$ cat config.mk
export PLATFORM = ihp-sg13g2
export DESIGN_NAME = vram_arbiter_flat
export DESIGN_NICKNAME = d
export VERILOG_FILES = /design/src/rtl/vram_arbiter_if.sv /design/src/rtl/vram_arbiter.sv /design/src/flat_wrapper.sv
export SDC_FILE = /design/constraint.sdc
export NUM_CORES = 1
export LEC_CHECK = 0
export BUFFER_PORTS_ARGS = -buffer_cell sg13g2_buf_1
export CAP_MARGIN = 20
export CORE_ASPECT_RATIO = 2
export CORE_UTILIZATION = 40
export DETAILED_ROUTE_END_ITERATION = 7
export GPL_TIMING_DRIVEN = 0
export PLACE_DENSITY = 0.76
export SETUP_SLACK_MARGIN = 0.15
export SYNTH_ARGS = -nofsm -noshare
export SYNTH_HDL_FRONTEND = slang
export SYNTH_SLANG_ARGS = --single-unit
$ cat constraint.sdc
create_clock -name clk -period 1.79 [get_ports clk]
set_input_delay 0.179 -clock clk [delete_from_list [all_inputs] [get_ports clk]]
set_output_delay 0.179 -clock clk [all_outputs]
set_load 0.005 [all_outputs]
$ cat src/rtl/vram_arbiter_if.sv
// CPU-side bus of the VRAM arbiter: a request/acknowledge handshake carrying
// write data out and read data back.
interface vram_arbiter_if #(
   parameter int ADDR_W = 16,
   parameter int DATA_W = 8
) ();
   logic              req;
   logic              we;
   logic [ADDR_W-1:0] addr;
   logic [DATA_W-1:0] wdata;
   logic              ack;
   logic [DATA_W-1:0] rdata;

   modport master (output req, we, addr, wdata, input ack, rdata);
   modport slave  (input req, we, addr, wdata, output ack, rdata);
endinterface

$ cat src/rtl/vram_arbiter.sv
// Single-port VRAM arbiter: video fetches always win with fixed latency, the CPU takes free slots.
// Define VRAM_BLANK_ONLY_EN to restrict CPU grants to horizontal/vertical blanking.
module vram_arbiter #(
   parameter int ADDR_W  = 16,
   parameter int DATA_W  = 8,
   parameter int RAM_LAT = 1,
   parameter int STALL_W = 8
) (
   input  logic               clk,
   input  logic               reset,
   input  logic               hblank,
   input  logic               vblank,
   input  logic               vid_req,
   input  logic [ADDR_W-1:0]  vid_addr,
   output logic               vid_valid,
   output logic [DATA_W-1:0]  vid_data,
   vram_arbiter_if.slave      cpu,
   output logic [ADDR_W-1:0]  ram_addr,
   output logic               ram_we,
   output logic [DATA_W-1:0]  ram_wdata,
   input  logic [DATA_W-1:0]  ram_rdata,
   output logic [STALL_W-1:0] stall_max
);

   localparam logic [0:0] IDLE    = 1'b0;
   localparam logic [0:0] RD_WAIT = 1'b1;

   logic [0:0]         state;
   logic               cpu_window;
   logic               vid_grant;
   logic               cpu_grant;
   logic [RAM_LAT-1:0] pipe_vid;
   logic [RAM_LAT-1:0] pipe_rd;
   logic               vid_out;
   logic               rd_out;
   logic [STALL_W-1:0] stall_cnt;
   logic [STALL_W-1:0] stall_nxt;
   logic [STALL_W-1:0] running_max;
   logic               vblank_q;
   logic               vblank_rise;

`ifdef VRAM_BLANK_ONLY_EN
   assign cpu_window = hblank | vblank;
`else
   assign cpu_window = 1'b1 | hblank;  // blanking does not gate the CPU in this build
`endif

   assign vid_grant = vid_req;
   assign cpu_grant = ~vid_req & cpu.req & (state == IDLE) & cpu_window;
   assign vid_out   = pipe_vid[RAM_LAT-1];
   assign rd_out    = pipe_rd[RAM_LAT-1];

   // NOTE: sequential state uses non-blocking assignments so every register
   // samples pre-edge values regardless of statement order.
   always_ff @(posedge clk) begin
      if (reset) begin
         ram_addr  <= '0;
         ram_we    <= 1'b0;
         ram_wdata <= '0;
      end else begin
         ram_we <= cpu_grant & cpu.we;
         if (vid_grant) begin
            ram_addr <= vid_addr;
         end else if (cpu_grant) begin
            ram_addr  <= cpu.addr;
            ram_wdata <= cpu.wdata;
         end
      end
   end

   // Tags ride alongside the RAM access so the output stage knows who owns ram_rdata.
   always_ff @(posedge clk) begin
      if (reset) begin
         pipe_vid <= '0;
         pipe_rd  <= '0;
      end else begin
         pipe_vid[0] <= vid_grant;
         pipe_rd[0]  <= cpu_grant & ~cpu.we;
         for (int i = 1; i < RAM_LAT; i++) begin
            pipe_vid[i] <= pipe_vid[i-1];
            pipe_rd[i]  <= pipe_rd[i-1];
         end
      end
   end

   always_ff @(posedge clk) begin
      if (reset) begin
         state     <= IDLE;
         vid_valid <= 1'b0;
         vid_data  <= '0;
         cpu.ack   <= 1'b0;
         cpu.rdata <= '0;
      end else begin
         vid_valid <= vid_out;
         if (vid_out) begin
            vid_data <= ram_rdata;
         end
         cpu.ack <= 1'b0;
         case (state)
            IDLE: begin
               if (cpu_grant) begin
                  if (cpu.we) begin
                     cpu.ack <= 1'b1;
                  end else begin
                     state <= RD_WAIT;
                  end
               end
            end
            RD_WAIT: begin
               // Back to IDLE with the ack, so a request still high then counts as new.
               if (rd_out) begin
                  cpu.ack   <= 1'b1;
                  cpu.rdata <= ram_rdata;
                  state     <= IDLE;
               end
            end
         endcase
      end
   end

   // NOTE: assign a default first so every path drives stall_nxt and no latch is inferred.
   always_comb begin
      stall_nxt = stall_cnt;
      if (cpu_grant) begin
         stall_nxt = '0;
      end else if (cpu.req && (stall_cnt != {STALL_W{1'b1}})) begin
         stall_nxt = stall_cnt + 1'b1;
      end
   end

   assign vblank_rise = vblank & ~vblank_q;

   always_ff @(posedge clk) begin
      if (reset) begin
         vblank_q    <= 1'b0;
         stall_cnt   <= '0;
         running_max <= '0;
         stall_max   <= '0;
      end else begin
         vblank_q  <= vblank;
         stall_cnt <= stall_nxt;
         if (vblank_rise) begin
            stall_max   <= running_max;
            running_max <= '0;
         end else if (stall_nxt > running_max) begin
            running_max <= stall_nxt;
         end
      end
   end

endmodule

$ cat src/flat_wrapper.sv
// flat-port wrapper written by rule: the top's interface ports become plain ports
module vram_arbiter_flat 
#(
   parameter int ADDR_W  = 16,
   parameter int DATA_W  = 8,
   parameter int RAM_LAT = 1,
   parameter int STALL_W = 8
)
  (clk, reset, hblank, vblank, vid_req, vid_addr, vid_valid, vid_data, ram_addr, ram_we, ram_wdata, ram_rdata, stall_max, cpu_req, cpu_we, cpu_addr, cpu_wdata, cpu_ack, cpu_rdata);
  vram_arbiter_if #(.ADDR_W(ADDR_W), .DATA_W(DATA_W)) cpu_i ();
  input  logic clk;
  input  logic reset;
  input  logic hblank;
  input  logic vblank;
  input  logic vid_req;
  input  logic [ADDR_W-1:0] vid_addr;
  output logic vid_valid;
  output logic [DATA_W-1:0] vid_data;
  output logic [ADDR_W-1:0] ram_addr;
  output logic ram_we;
  output logic [DATA_W-1:0] ram_wdata;
  input  logic [DATA_W-1:0] ram_rdata;
  output logic [STALL_W-1:0] stall_max;
  input wire logic [$bits(cpu_i.req)-1:0] cpu_req;
  input wire logic [$bits(cpu_i.we)-1:0] cpu_we;
  input wire logic [$bits(cpu_i.addr)-1:0] cpu_addr;
  input wire logic [$bits(cpu_i.wdata)-1:0] cpu_wdata;
  output wire logic [$bits(cpu_i.ack)-1:0] cpu_ack;
  output wire logic [$bits(cpu_i.rdata)-1:0] cpu_rdata;
  assign cpu_i.req = cpu_req;
  assign cpu_i.we = cpu_we;
  assign cpu_i.addr = cpu_addr;
  assign cpu_i.wdata = cpu_wdata;
  assign cpu_ack = cpu_i.ack;
  assign cpu_rdata = cpu_i.rdata;
  vram_arbiter #(.ADDR_W(ADDR_W), .DATA_W(DATA_W), .RAM_LAT(RAM_LAT), .STALL_W(STALL_W)) u_core (.clk(clk), .reset(reset), .hblank(hblank), .vblank(vblank), .vid_req(vid_req), .vid_addr(vid_addr), .vid_valid(vid_valid), .vid_data(vid_data), .cpu(cpu_i), .ram_addr(ram_addr), .ram_we(ram_we), .ram_wdata(ram_wdata), .ram_rdata(ram_rdata), .stall_max(stall_max));
endmodule
; Word-level counts from Yosys, hierarchy flattened
; Cells that the tools add are included.
[totals]
reg_bits = 71
latchBits = 0
ramBits = 0
mem_bits_ro = 0
output_inout_bits = 51
memories = 0
[op_classes]
n_addsub = 1
mul = 0
n_div = 0
magnitude_cmp = 1
eq_ne = 1
shifts = 0
mux = 12
n_bitwise = 9
n_reduce_logical = 5
[ops]
columns = cell, count
row1 = 2-to-1 mux 16 bit, 2
row2 = 2-to-1 mux 8 bit, 2
row3 = "adder 8 x 1 -> 8 bit, second input constant", 1
row4 = > comparator 8 bit, 1
row5 = "inequality test 8 bit, second input constant", 1
row6 = 2-to-1 mux 1 bit, 6
row7 = bitwise AND 1 bit, 5
row8 = inverter 1 bit, 4
row9 = case mux 1 bit (2 select lines), 2
row10 = AND reduction 2 bit, 2
row11 = nonzero test 2 bit, 1
row12 = OR reduction 2 bit, 1
row13 = logical AND 1 bit, 1

; Longest topological paths before layout
; Gate-level depths: netlist of the first run.
[logic_depth]
word_depth = 5
mapped_depth = 11
mapped_depth_nobuf = 7

; Least setup slack after synthesis of the first run
; No wires, ideal clock.
[synth_timing]
path_kind = reg-to-reg
start = register u_core.stall_cnt[2]
end = register u_core.running_max[0]
setup_time_ps = 119
arrival_ps = 1316
required_ps = 1671
path_slack_ps = 355
stages_incl_launch_ff = 10
n_path_buf = 2
synth_period_minus_slack_ps = 1435
cell_sequence = dfrbpq_1 > and4_1 > buf_2 > and3_1 > o21ai_1 > a21oi_1 > nor4_1 > a21o_1 > buf_4 > a21o_1
[synth_between]
elab_chain_cells = 5
elab_cells_between_ends = 6
cone_classes = add/sub: 1 / order compare: 1 / eq/ne: 1 / mux: 2 / reduce/logical: 1
[synth_rtl]
columns = element, line_no
row1 = "start, declared", vram_arbiter.sv:36  ; logic [STALL_W-1:0] stall_cnt;
row2 = "start signal, assigned", vram_arbiter.sv:141  ; stall_cnt <= stall_nxt;
row3 = "parallel branches: the longest is 2 deep, another holds adder 8 x 1 -> 8 bit", n/a
row4 = 2-to-1 mux 8 bit *, vram_arbiter.sv:126  ; end else if (cpu.req && (stall_cnt != {STALL_W{1'b1}})) begin
row5 = 2-to-1 mux 8 bit *, vram_arbiter.sv:124  ; if (cpu_grant) begin
row6 = > comparator 8 bit, vram_arbiter.sv:145  ; end else if (stall_nxt > running_max) begin
row7 = "end signal, assigned", vram_arbiter.sv:146  ; running_max <= stall_nxt;
row8 = "end, declared", vram_arbiter.sv:38  ; logic [STALL_W-1:0] running_max;
; Every way passes the cells marked *.
; A chain may end at the register's enable or synchronous reset.

; Worst setup path in the final report of the first run
[layout_timing]
start = register u_core.state
end = register u_core.running_max[2]
[layout_between]
elab_chain_cells = 4
[layout_rtl]
columns = element, line_no
row1 = "start, declared", vram_arbiter.sv:28  ; logic [0:0] state;
row2 = "start signal, assigned", vram_arbiter.sv:88  ; state <= IDLE;
row3 = "start signal, assigned", vram_arbiter.sv:105  ; state <= RD_WAIT;
row4 = "start signal, assigned", vram_arbiter.sv:114  ; state <= IDLE;
row5 = inverter 1 bit *, vram_arbiter.sv:49  ; assign cpu_grant = ~vid_req & cpu.req & (state == IDLE) & cpu_window;
row6 = bitwise AND 1 bit *, vram_arbiter.sv:49
row7 = 2-to-1 mux 8 bit *, vram_arbiter.sv:124
row8 = > comparator 8 bit, vram_arbiter.sv:145
; Every way passes the cells marked *; elsewhere a longest branch is shown, timed or not.

==> results summary, run 1 <==
The number of maximum-capacitance violations came out at 0. The diode insertion count for antenna repair came out at 0. The tightest min-delay check is of the in2reg type.

The post-route minimum period is about 1600 ps. The final-report setup violation count came out at 0. The worst setup path is launched from a register.

The worst register-to-register path begins at u_core.state$_SDFF_PP0_. Prior to clock tree synthesis, the placed netlist has a worst setup slack of -80.87 ps. Across all register-to-register paths, the minimum setup slack is 220 ps.

The final worst-path cycle share came out at 0.8786. The register area share after synthesis is 0.5434. The cell repeated most along the worst path is sg13g2_buf_4. The hold path startpoint is cpu_we. The cell count of the worst hold path came out at 2. The later pin in the worst-skew pair is clocked with a latency of 290 ps. The initial antenna violation count is 0. The flow ran to the end, but the final reports show violations. During I/O placement, the number of pins put on the boundary was ~110.

The routed layout has roughly 3500 vias. Sorting the synthesized cells by area gives the leading types as sg13g2_dfrbpq_1, sg13g2_a21oi_1, sg13g2_nand2_1. Of the cells placed in the final design, the portion with a size suffix greater than 1 is 0.05754. The tap cell count came out at 0. The area of the core region came out at roughly 15000 µm². The number of H-tree levels came out at 4. The count of routing violations after the opening detailed-route iteration came out at 206.

The final routed DRC violation total is 0. The initial standard-cell utilization of the core is 0.4146. The placed instances occupy a cell area of between 7000 and 8000 µm². The share of synthesized area in the top cell type comes to 0.5434.

After synthesis the netlist holds a flip-flop and latch count of slightly above 70. The depth of the most critical reg-to-reg path is 12. The fmax came out at between 600 and 700 MHz. The clock net in this run drives a total of between 70 and 80 sinks. The area of all placed cells without fillers came out at 8758 µm². The number of iterations in the first detailed-routing pass is 4. The synthesized area per cell is 15.65 µm². The post-synthesis instance total came out at 409. After synthesis, the most frequently instantiated cells are sg13g2_a21oi_1, sg13g2_dfrbpq_1, sg13g2_nand2_1, sg13g2_nor2_1, sg13g2_and2_1. The arrival time of data at the critical path endpoint came out at ~1700 ps. Setup repair after global routing could not meet its margin everywhere. CTS placed an instance of sg13g2_buf_8 at the clock tree root.

After layout, the worst setup slack is 217.3 ps. Across the routed clock network, the largest skew measured is between 4 and 5 ps. The floorplan step defined a die boundary enclosing between 20000 and 30000 µm². The endpoint of the worst hold-timing path is u_core.pipe_rd$_SDFF_PP0_. The post-synthesis cell type with the largest combined area is sg13g2_dfrbpq_1.

The final count of hold timing violations is 0. The total number of nets in the final design is just under 700. The critical path is of the reg2reg type.

The HPWL after detailed placement came out at roughly 12 mm. The average via count per standard cell is 5.512. The final reports fail on max-fanout violations. Relative to the synthesized area, the layout overhead comes to 36.82%. The count of yosys warnings during synthesis came out at 1. The smallest hold slack is approximately 47 ps. The power per standard cell area came out at between 400 and 500 nW/µm².

The count of input and output buffers came out at roughly 100. For this run, the total global-route usage over all layers was measured as 0.07730. Global routing finished with a remaining overflow of 0. The detailed-route wire length is approximately 15 mm. The initialized floorplan defines 46 standard-cell rows. At the worst endpoint, the required time is ~2000 ps. The number of global-route vias before repair came out at ~3300.

The overall die width came out at approximately 120 µm. The post-route setup TNS came out at 0 ps. The worst register-to-register path ends at u_core.running_max[2]$_SDFFE_PP0N_.

The number of max-slew violations in the final report is 0. Along the worst path, the maximum fanout reaches 8. Clock-pin slew was measured on the worst setup and hold paths at roughly 30 ps. The die is between 200 and 250 µm tall.

Yosys instantiated no cell more often than sg13g2_a21oi_1. The cell with the largest stage delay on the worst path is sg13g2_dfrbpq_1. The first global-routing pass estimated 22.68 mm of wire. For this design the static power due to leakage is between 0.4 and 0.5 µW.

Walking the worst path, the cells encountered are nor2b_1 -> buf_2 -> buf_4 -> and2_1 -> buf_2 -> or4_1 -> o21ai_1 -> nand4_1 -> buf_4 -> a21o_1 -> buf_4 -> a21o_1. The worst-case IR drop observed on VDD is between 0.005 and 0.006 V. The number of buffers between clock root and the deepest sink came out at 2. In this run the remaining antenna-violating nets after routing total 0.

The largest net degree at the start of global routing came out at 17. The relative slew slack came out at 0.9069. The largest incremental delay on the critical path is 210 ps. At the pin with the least slew margin, the transition time is 233.3 ps. In the synthesized netlist the dominant register cell turns out to be sg13g2_dfrbpq_1. The netlist area before placement is about 6400 µm². In this run, distinct cell masters in the synthesized netlist total 26.

The final standard cell utilization of the core is 0.5672. The number of max-fanout violations in the final report came out at 1. STA classifies the critical path endpoint as a register. After detailed routing, the average wire length per cell comes to between 20 and 25 µm. TritonCTS built the clock tree. The global placer's final weighted congestion is 0.5392. TritonCTS created 17 clock buffers.
-- timing repair --
| action | CTS | global route |
|---|---|---|
| gates resized for setup | 1 | 14 |
| setup endpoints to repair | 7 | 7 |
| pin swaps | 2 | 9 |
| hold buffers | 0 | 0 |
| setup buffers | 4 | 11 |
-- logic make-up after synthesis --
kind of cell / after synthesis / share of synthesized area
AND/OR/NAND/NOR: 185 / 0.2370
flip-flops: 71 / 0.5434
other: 1 / 0.001134
buffers and inverters: 34 / 0.03997
AO/OA/AOI/OAI: 118 / 0.1786
-- worst max-delay path, delay by kind of cell, from the launching register on --
family,cells,cell delay (ps)
buffers and inverters,5,490
AND/OR/NAND/NOR,4,480
AO/OA/AOI/OAI,3,270
flip-flops,1,210
-- layout by cell type (no fill, tap or decap) --
| cell | count |
|---|---|
| sg13g2_buf_1 | 155 |
| sg13g2_a21oi_1 | 80 |
| sg13g2_tiehi | 71 |
| sg13g2_dfrbpq_1 | 65 |
| sg13g2_nand2_1 | 63 |
| sg13g2_nor2_1 | 48 |
| sg13g2_and2_1 | 23 |
| sg13g2_o21ai_1 | 17 |
| sg13g2_inv_1 | 16 |
| sg13g2_buf_16 | 16 |
| sg13g2_nand2b_1 | 14 |
| sg13g2_a21o_1 | 12 |
| sg13g2_nor3_1 | 8 |
| sg13g2_nor2b_1 | 7 |
| sg13g2_nand4_1 | 6 |
| sg13g2_dfrbpq_2 | 6 |
| sg13g2_buf_4 | 5 |
| sg13g2_a221oi_1 | 5 |
| sg13g2_nand3_1 | 4 |
| sg13g2_buf_2 | 4 |
| sg13g2_and3_1 | 4 |
| sg13g2_or2_1 | 4 |
| sg13g2_a21oi_2 | 3 |
| sg13g2_and4_1 | 1 |
| sg13g2_inv_2 | 1 |
| sg13g2_nand2_2 | 1 |
| sg13g2_a22oi_1 | 1 |
| sg13g2_or4_1 | 1 |
| sg13g2_nor4_1 | 1 |
| sg13g2_buf_8 | 1 |
-- routing by layer --
metal,routed length [µm],part of all wire,GRT usage,up-vias
Metal2,8631,0.58,0.2311,1564
Metal1,-,-,-,1835
Metal3,5263,0.36,0.09358,145
Metal4,887,0.060,0.003365,0
Metal5,0,0,0,-
-- how the worst max path moves through the flow --
| stage | startpoint | to | slack (ps) | depth (start not counted) |
|---|---|---|---|---|
| 4_1_cts | u_core.stall_cnt[1]$_SDFF_PP0_ | u_core.running_max[2]$_SDFFE_PP0N_ | 150 | 10 |
| 5_1_grt | u_core.state$_SDFF_PP0_ | u_core.running_max[2]$_SDFFE_PP0N_ | 120 | 12 |
| 2_1_floorplan | u_core.stall_cnt[2]$_SDFF_PP0_ | u_core.running_max[0]$_SDFFE_PP0N_ | 350 | 9 |
| 6_report | u_core.state$_SDFF_PP0_ | u_core.running_max[2]$_SDFFE_PP0N_ | 220 | 12 |
| 3_5_place_dp | cpu_req | u_core.running_max[0]$_SDFFE_PP0N_ | -80 | 13 |
| 3_3_place_gp | cpu_req | u_core.running_max[0]$_SDFFE_PP0N_ | 40 | 12 |
-- stage by stage --
stage	power, µW	instances
detailed placement	2482	602
floorplan	2376	479
CTS	4389	632
finish	4368	643
global placement	2460	582
global route	4501	643
-- state kept, by name, summed over array words and instances, names as in the netlist --
name and flops:
u_core.stall_cnt 8, u_core.ram_addr 16, u_core.running_max 8, u_core.vid_data 8, u_core.pipe_rd 1, u_core.stall_max 8
u_core.pipe_vid 1, u_core.ram_we 1, u_core.state 1, u_core.cpu.rdata 8, u_core.vid_valid 1, u_core.vblank_q 1
u_core.cpu.ack 1, u_core.ram_wdata 8
-- final cells by class --
class | instances | area, µm²
fillers | 901 | 6682
clock inverters | 9 | 48.99
multi-input cells | 303 | 2676
repair buffers | 138 | 1011
inverters | 8 | 45.36
plain buffers | 26 | 223.2
tie cells | 71 | 515.3
flip-flops and latches | 71 | 3489
clock buffers | 17 | 749.3
-- power by group --
| group | total, µW | switching (µW) | internal (µW) |
|---|---|---|---|
| Combinational | 240 | 144 | 95.8 |
| Sequential | 2230 | 18.7 | 2210 |
| Clock | 1900 | 547 | 1350 |
| Total | 4370 | 710 | 3660 |
Power figures use the tool's default switching activity.
==> inputs of run 2 (changes only) <==
- CORE_ASPECT_RATIO: 2 -> not set
==> results summary, run 2 (same netlist as run 1, synthesis figures left out) <==
The path type of the worst min-delay path is in2reg. For this run, design rule violations remaining after detail routing come to 0. The relative slew slack is 0.9086. In this run the clock root is driven by a sg13g2_buf_4. The growth of design area from synthesis to finish came out at 32.11%. The post-route minimum period is approximately 1600 ps.

STA classifies the critical path startpoint as a register. The kind of cell with the highest combined delay on the critical path is compound AO/OA/AOI/OAI gates. Setup repair after global routing left no endpoint under its margin. The flow ran to the end, but the final reports show violations. The total global-route track usage is 0.07274. The largest fanout of any net on the critical path is 7. The arrival time of data at the critical path endpoint came out at 1800 ps. The area of the core region is about 16000 µm². The power per standard cell area is roughly 430 nW/µm². The first global-routing pass estimated 21.57 mm of wire.

The clock skew after layout came out at 2.474 ps. The I/O pin count is 106. The final worst-path cycle share came out at 0.8867.

The largest incremental delay on the critical path is roughly 220 ps. u_core.ram_addr holds more flip-flops than any other register. TritonCTS built the clock tree.

The multi-input gate area in the final layout is between 2000 and 3000 µm². In the global route stage, Metal4 resource usage came out at 0. The checks that failed: max-fanout violations. In the final design database the tool counted a little under 700 nets. The clock-pin slew reported for the worst setup and hold paths after clock tree synthesis is 30 ps. The cell with the largest stage delay on the worst path is sg13g2_dfrbpq_2. The average via count per standard cell is 5.305.

The final setup slack of the worst path is about 200 ps. Setup violations remaining at the end of the flow were counted as 0. The busiest layer in global routing is Metal2. The number of iterations in the first detailed-routing pass is 4. The number of global-route vias before repair came out at between 3000 and 4000. The worst IR drop on VDD is approximately 0.0064 V. The count of input and output buffers is around 100. Summed over all layers, the global routing overflow is 0. Derived from the worst setup path, the maximum achievable clock frequency is approximately 630 MHz. The row count came out at 33. The global-route track usage on Metal2 is 0.1926.

The number of flip-flops in the largest register is 16. For this floorplan the total number of well-tap instances is 0. In this design, the critical path's most frequently occurring cell is sg13g2_o21ai_1.

The initial antenna violation count is 0. The number of max-slew violations in the final report came out at 0. The global placer's final weighted congestion came out at 0.4733. At the pin with the least slew margin, the transition time is about 230 ps.

The number of H-tree levels came out at 4. The final route contains 3422 vias. The clock buffer count from CTS is 17. Entering global routing, the biggest net connects 17 pins.

The clock passes through at most 2 buffers. The number of sinks on the clock net is 71. Once placement completed, the tool counted placed cells totaling about 600. Excluding fillers, the count of instances in the completed layout stands at roughly 650. The HPWL after detailed placement came out at about 11 mm.

The final count of hold timing violations is 0. In the layout the commonest cells are sg13g2_buf_1, sg13g2_a21oi_1, sg13g2_tiehi. The height of the chip came out at approximately 160 µm. The die is approximately 160 µm wide. The post-detailed-route count of antenna-violating nets is 0. The count of routing violations after the opening detailed-route iteration is 147. Dividing the detail-routed wire length by the instance count gives 21.86 µm. The diode insertion count for antenna repair came out at 0.

The required time of the critical path is around 2000 ps. The leakage power summed over all cells came out at between 0.4 and 0.5 µW. The category of the most critical setup path is reg2reg. At the later pin of the worst-skew pair, clock insertion delay measures 330 ps. The signal on the critical path passes through nand4_1 -> o21ai_1 -> o21ai_1 -> buf_2 -> o21ai_1 -> a21oi_2 -> a21o_1 -> buf_4 -> a21o_1. The worst setup slack before clock tree synthesis is -19.16 ps. After detailed routing, the total wire length is approximately 14 mm. For this configuration, the core starts out at a cell density of 0.4065. The number of inserted filler cells in the final layout came out at around 920. Across the run, the number of max-cap violations was 0. The number of max-fanout violations in the final report is 1. The sequential cell area in the final layout came out at between 3000 and 4000 µm².

The total buffers and inverters traversed by the critical path came out at 2. The share of layout cells above drive strength 1 is 0.05891. Leaving out fill and tap cells, the most frequent cell in the layout is sg13g2_buf_1. The nature of the critical path endpoint is a register.

The Metal3 usage in global routing is 0.1082. The die outline area came out at around 26000 µm².
[run 2: cell count changes in the layout (fill, tap and decap cells not counted)]
| cell | previous run | this run |
|---|---|---|
| sg13g2_buf_16 | 16 | 0 |
| sg13g2_buf_8 | 1 | 17 |
| sg13g2_dlygate4sd3_1 | 0 | 4 |
| sg13g2_buf_1 | 155 | 152 |
| sg13g2_buf_2 | 4 | 6 |
| sg13g2_buf_4 | 5 | 4 |
[run 2: worst reg2reg max path: stages (launching register included)]
cell,delay [ps]
sg13g2_dfrbpq_2,220
sg13g2_nand4_1,170
sg13g2_o21ai_1,170
sg13g2_o21ai_1,120
sg13g2_buf_2,120
sg13g2_o21ai_1,210
sg13g2_a21oi_2,120
sg13g2_a21o_1,140
sg13g2_buf_4,90
sg13g2_a21o_1,110
[run 2: final cells by class]
type / instances / share of cell area
inverters: 8 / 0.005364
plain buffers: 26 / 0.02510
repair buffers: 140 / 0.1274
clock inverters: 9 / 0.005793
flip-flops and latches: 71 / 0.4126
tie cells: 71 / 0.06093
multi-input cells: 303 / 0.3165
clock buffers: 17 / 0.04634
[run 2: through the flow]
step | util | hold slack, ps | cell area (µm²) | total power (µW) | TNS [ps]
after floorplan | - | 244.6 | 6909 | 2376 | 0
after global placement | 0.4862 | 284.7 | 7657 | 2458 | 0
after detailed placement | 0.4954 | 289.4 | 7802 | 2476 | -114.9
after CTS | 0.5263 | 2.123 | 8288 | 3623 | 0
after global routing | 0.5370 | 0.4851 | 8457 | 3745 | 0
final | 0.5370 | 18.88 | 8457 | 3609 | 0
[run 2: per-layer routing]
layer | part of all wire | vias up | routed length [µm]
Metal1 | - | 1836 | -
Metal2 | 0.57 | 1506 | 8062
Metal3 | 0.40 | 78 | 5669
Metal4 | 0.025 | 2 | 358
Metal5 | 0.00064 | - | 9
[run 2: power breakdown]
| group | internal [µW] | switching (µW) |
|---|---|---|
| Sequential | 2210 | 18.9 |
| Combinational | 103 | 140 |
| Clock | 688 | 449 |
| Total | 3000 | 609 |
[run 2: what timing repair did]
item,in CTS,in global routing
hold endpoints to repair,1,3
setup buffers,3,10
endpoints found under the setup margin,7,7
gates resized for setup,2,11
pin swaps,1,8
hold buffers,1,3
[run 2: final timing paths]
kind,from,endpoint,slack [ps],cells after the start
worst min register to register,u_core.ram_wdata[4]$_SDFFE_PP0P_,u_core.ram_wdata[4]$_SDFFE_PP0P_,300,2
worst min-delay path,cpu_wdata[5],u_core.ram_wdata[5]$_SDFFE_PP0P_,20,3
worst max-delay path,u_core.stall_cnt[3]$_SDFF_PP0_,u_core.running_max[6]$_SDFFE_PP0N_,200,9
worst max register to register,u_core.stall_cnt[3]$_SDFF_PP0_,u_core.running_max[6]$_SDFFE_PP0N_,200,9
==> inputs of run 3 (changes only) <==
- CORE_UTILIZATION: 40 -> 30
- PLACE_DENSITY: 0.76 -> 0.63
- SETUP_SLACK_MARGIN: 0.15 -> 0.4
- clock period: 1.79 -> 1.8 ns (I/O delays scaled with it)
==> results summary, run 3 (same netlist as run 1, synthesis figures left out) <==
The total number of nets in the final design came out at between 700 and 800. The worst IR drop on VDD came out at between 0.004 and 0.005 V. The number of global-route vias before repair was approximately 3700. The total grt overflow came out at 0. The final count of hold timing violations came out at 0. The smallest hold slack is around 48 ps.

The kind of cell with the highest combined delay along the critical path is compound AO/OA/AOI/OAI gates. The total buffers and inverters traversed by the critical path is 3. The share of layout cells above drive strength 1 is 0.06637.

The row count is 38. The number of H-tree levels came out at 4. The area of the core region came out at between 20000 and 25000 µm². The worst reg-to-reg setup slack came out at ~250 ps. Counting cells, the worst reg-to-reg path comes to 10. The fmax came out at between 600 and 700 MHz. The reg-to-reg critical path endpoint is u_core.running_max[4]$_SDFFE_PP0N_. The post-detailed-route count of antenna-violating nets is 0.

The post-route minimum period is roughly 1600 ps. Leaving out fill and tap cells, the most frequent cell in the layout is sg13g2_buf_1. The number of max-slew violations in the final report came out at 0. The number of buffers between clock root and the deepest sink is 2. The total via count in the routed design is approximately 3600. The diode insertion count for antenna repair is 0.

The final-report setup violation count came out at 0. The flow inserted 0 tap cells. The leakage power summed over all cells came out at approximately 0.78 µW. The count of non-filler cells in the finished layout came out at 678.

TritonCTS built the clock tree. The initial standard-cell utilization of the core is 0.3064. The HPWL after detailed placement came out at approximately 12 mm.

The total placed cells including tap cells is about 600. The clock skew after layout is 16.83 ps. The endpoint of the worst hold-timing path is u_core.pipe_rd$_SDFF_PP0_. After detailed routing, the number of vias per cell comes to between 5 and 6. After clock tree synthesis, the clock-pin slew on the worst setup and hold paths is roughly 30 ps. The final routed wire length divided by cell count came out at about 23 µm.

Leaving out fill and tap cells, the most frequent cells in the layout are sg13g2_buf_1, sg13g2_a21oi_1, sg13g2_tiehi. The clock buffer count from CTS is 17. The count of input and output buffers came out at a little over 100.

The global placer's final weighted congestion came out at 0.5441. The die outline area came out at 32790 µm². The largest fanout of any net on the critical path is 7. The category of the worst setup path launch point is a register.

The largest net degree at the start of global routing came out at 17. The final standard cell utilization of the core came out at 0.4342. In the final layout, the multi-input gates occupy between 2000 and 3000 µm². The sequential cell area in the final layout is 3495 µm². The global-route wire length before repair is approximately 24 mm. For this run, the detailed router's first-pass iteration total came to 6. After clock tree synthesis, the flow added hold-fix buffers numbering 0. The overall die width is around 180 µm.

The number of sinks on the clock net is 71. The arrival time of data at the critical path endpoint is ~1700 ps. The detailed-route wire length is ~16 mm. In this run the worst hold path is classified as in2reg. In this run the vertical extent of the chip is about 180 µm. The reg-to-reg startpoint is u_core.stall_cnt[2]$_SDFF_PP0_. The relative slew slack came out at 0.9007. Counting flops per register, the top entry is u_core.ram_addr. The cell count of the worst hold path came out at 2. The checks that failed: max-fanout violations.

In this run the clock root is driven by a sg13g2_buf_8. The number of maximum-capacitance violations came out at 0. The initial antenna violation count is 0. The count of routing violations after the opening detailed-route iteration is 150. The final worst-path cycle share is 0.8612.

The category of the most critical setup path is reg2reg. The number of max-fanout violations in the final report is 1. Walking the worst path, the cells encountered are nand4_1 -> o21ai_1 -> o21ai_1 -> buf_2 -> a22oi_1 -> nand4_1 -> buf_4 -> a21o_1 -> buf_8 -> a21o_1.

On the worst path, the slowest cell contributes a delay of approximately 230 ps. The required time of the critical path came out at 1980 ps. The number of inserted filler cells in the final layout came out at between 1000 and 1500. The worst setup path is captured at a register. For the pin with the worst max-slew slack, the measured transition is 249.1 ps. The power per standard cell area came out at ~490 nW/µm². The hold path startpoint is cpu_we. The worst-skew pair later-pin latency came out at roughly 300 ps.

The cell with the largest stage delay on the worst path is sg13g2_dfrbpq_2. The growth of design area from synthesis to finish came out at 41.70%. The final routed DRC violation total came out at 0. roughly 110 I/O pins were placed. The number of flip-flops in the largest register is 16. The flow ran to the end, but the final reports show violations. Setup repair after global routing could not meet its margin everywhere.

The total global-route track usage came out at 0.06388.
==> run 3: how the worst max path moves through the flow <==
| stage | from | end | slack [ps] | cells after the start |
|---|---|---|---|---|
| finish | u_core.stall_cnt[2]$_SDFF_PP0_ | u_core.running_max[4]$_SDFFE_PP0N_ | 250 | 10 |
| global route | u_core.stall_cnt[3]$_SDFF_PP0_ | u_core.running_max[4]$_SDFFE_PP0N_ | 170 | 10 |
| CTS | u_core.stall_cnt[5]$_SDFF_PP0_ | u_core.running_max[4]$_SDFFE_PP0N_ | 330 | 10 |
| detailed placement | cpu_req | u_core.running_max[4]$_SDFFE_PP0N_ | -70 | 10 |
| global placement | cpu_req | u_core.running_max[1]$_SDFFE_PP0N_ | 110 | 11 |
| floorplan | u_core.stall_cnt[3]$_SDFF_PP0_ | u_core.running_max[0]$_SDFFE_PP0N_ | 400 | 10 |
==> run 3: where the power goes <==
| group | total [µW] | internal [µW] | switching (µW) |
|---|---|---|---|
| sequential | 2220 | 2200 | 17.7 |
| combinational | 250 | 102 | 147 |
| clock | 1950 | 1380 | 573 |
| total | 4420 | 3680 | 738 |
==> run 3: final cells by class <==
cell class | instances | share of cell area
clock inverter | 9 | 0.005401
inverter | 8 | 0.005001
timing repair buffer | 167 | 0.1364
sequential | 71 | 0.3853
tie | 71 | 0.05681
multi-input combinational | 303 | 0.2955
buffer | 26 | 0.02821
clock buffer | 23 | 0.08742
==> run 3: repair_timing <==
action,4_1_cts,5_1_grt
endpoints found under the setup margin,10,9
setup buffers,40,4
gates resized for setup,13,6
pin swaps,9,3
==> run 3: per-stage QoR <==
| stage | instance area, µm² | power, µW | TNS (ps) | setup slack, ps |
|---|---|---|---|---|
| after detailed placement | 7820 | 2472 | -391.8 | -67.46 |
| after global placement | 7675 | 2452 | 0 | 108.7 |
| after global routing | 9070 | 4574 | 0 | 171.2 |
| final | 9070 | 4423 | 0 | 249.9 |
| after CTS | 9019 | 4457 | 0 | 332.8 |
| after floorplan | 6927 | 2363 | 0 | 397.7 |
==> run 3: routing by layer <==
metal	vias to the layer above	GRT usage	routed length, µm
Metal5	-	0	0
Metal4	0	0.002317	700
Metal3	106	0.1003	6733
Metal2	1547	0.1597	8118
Metal1	1899	-	-
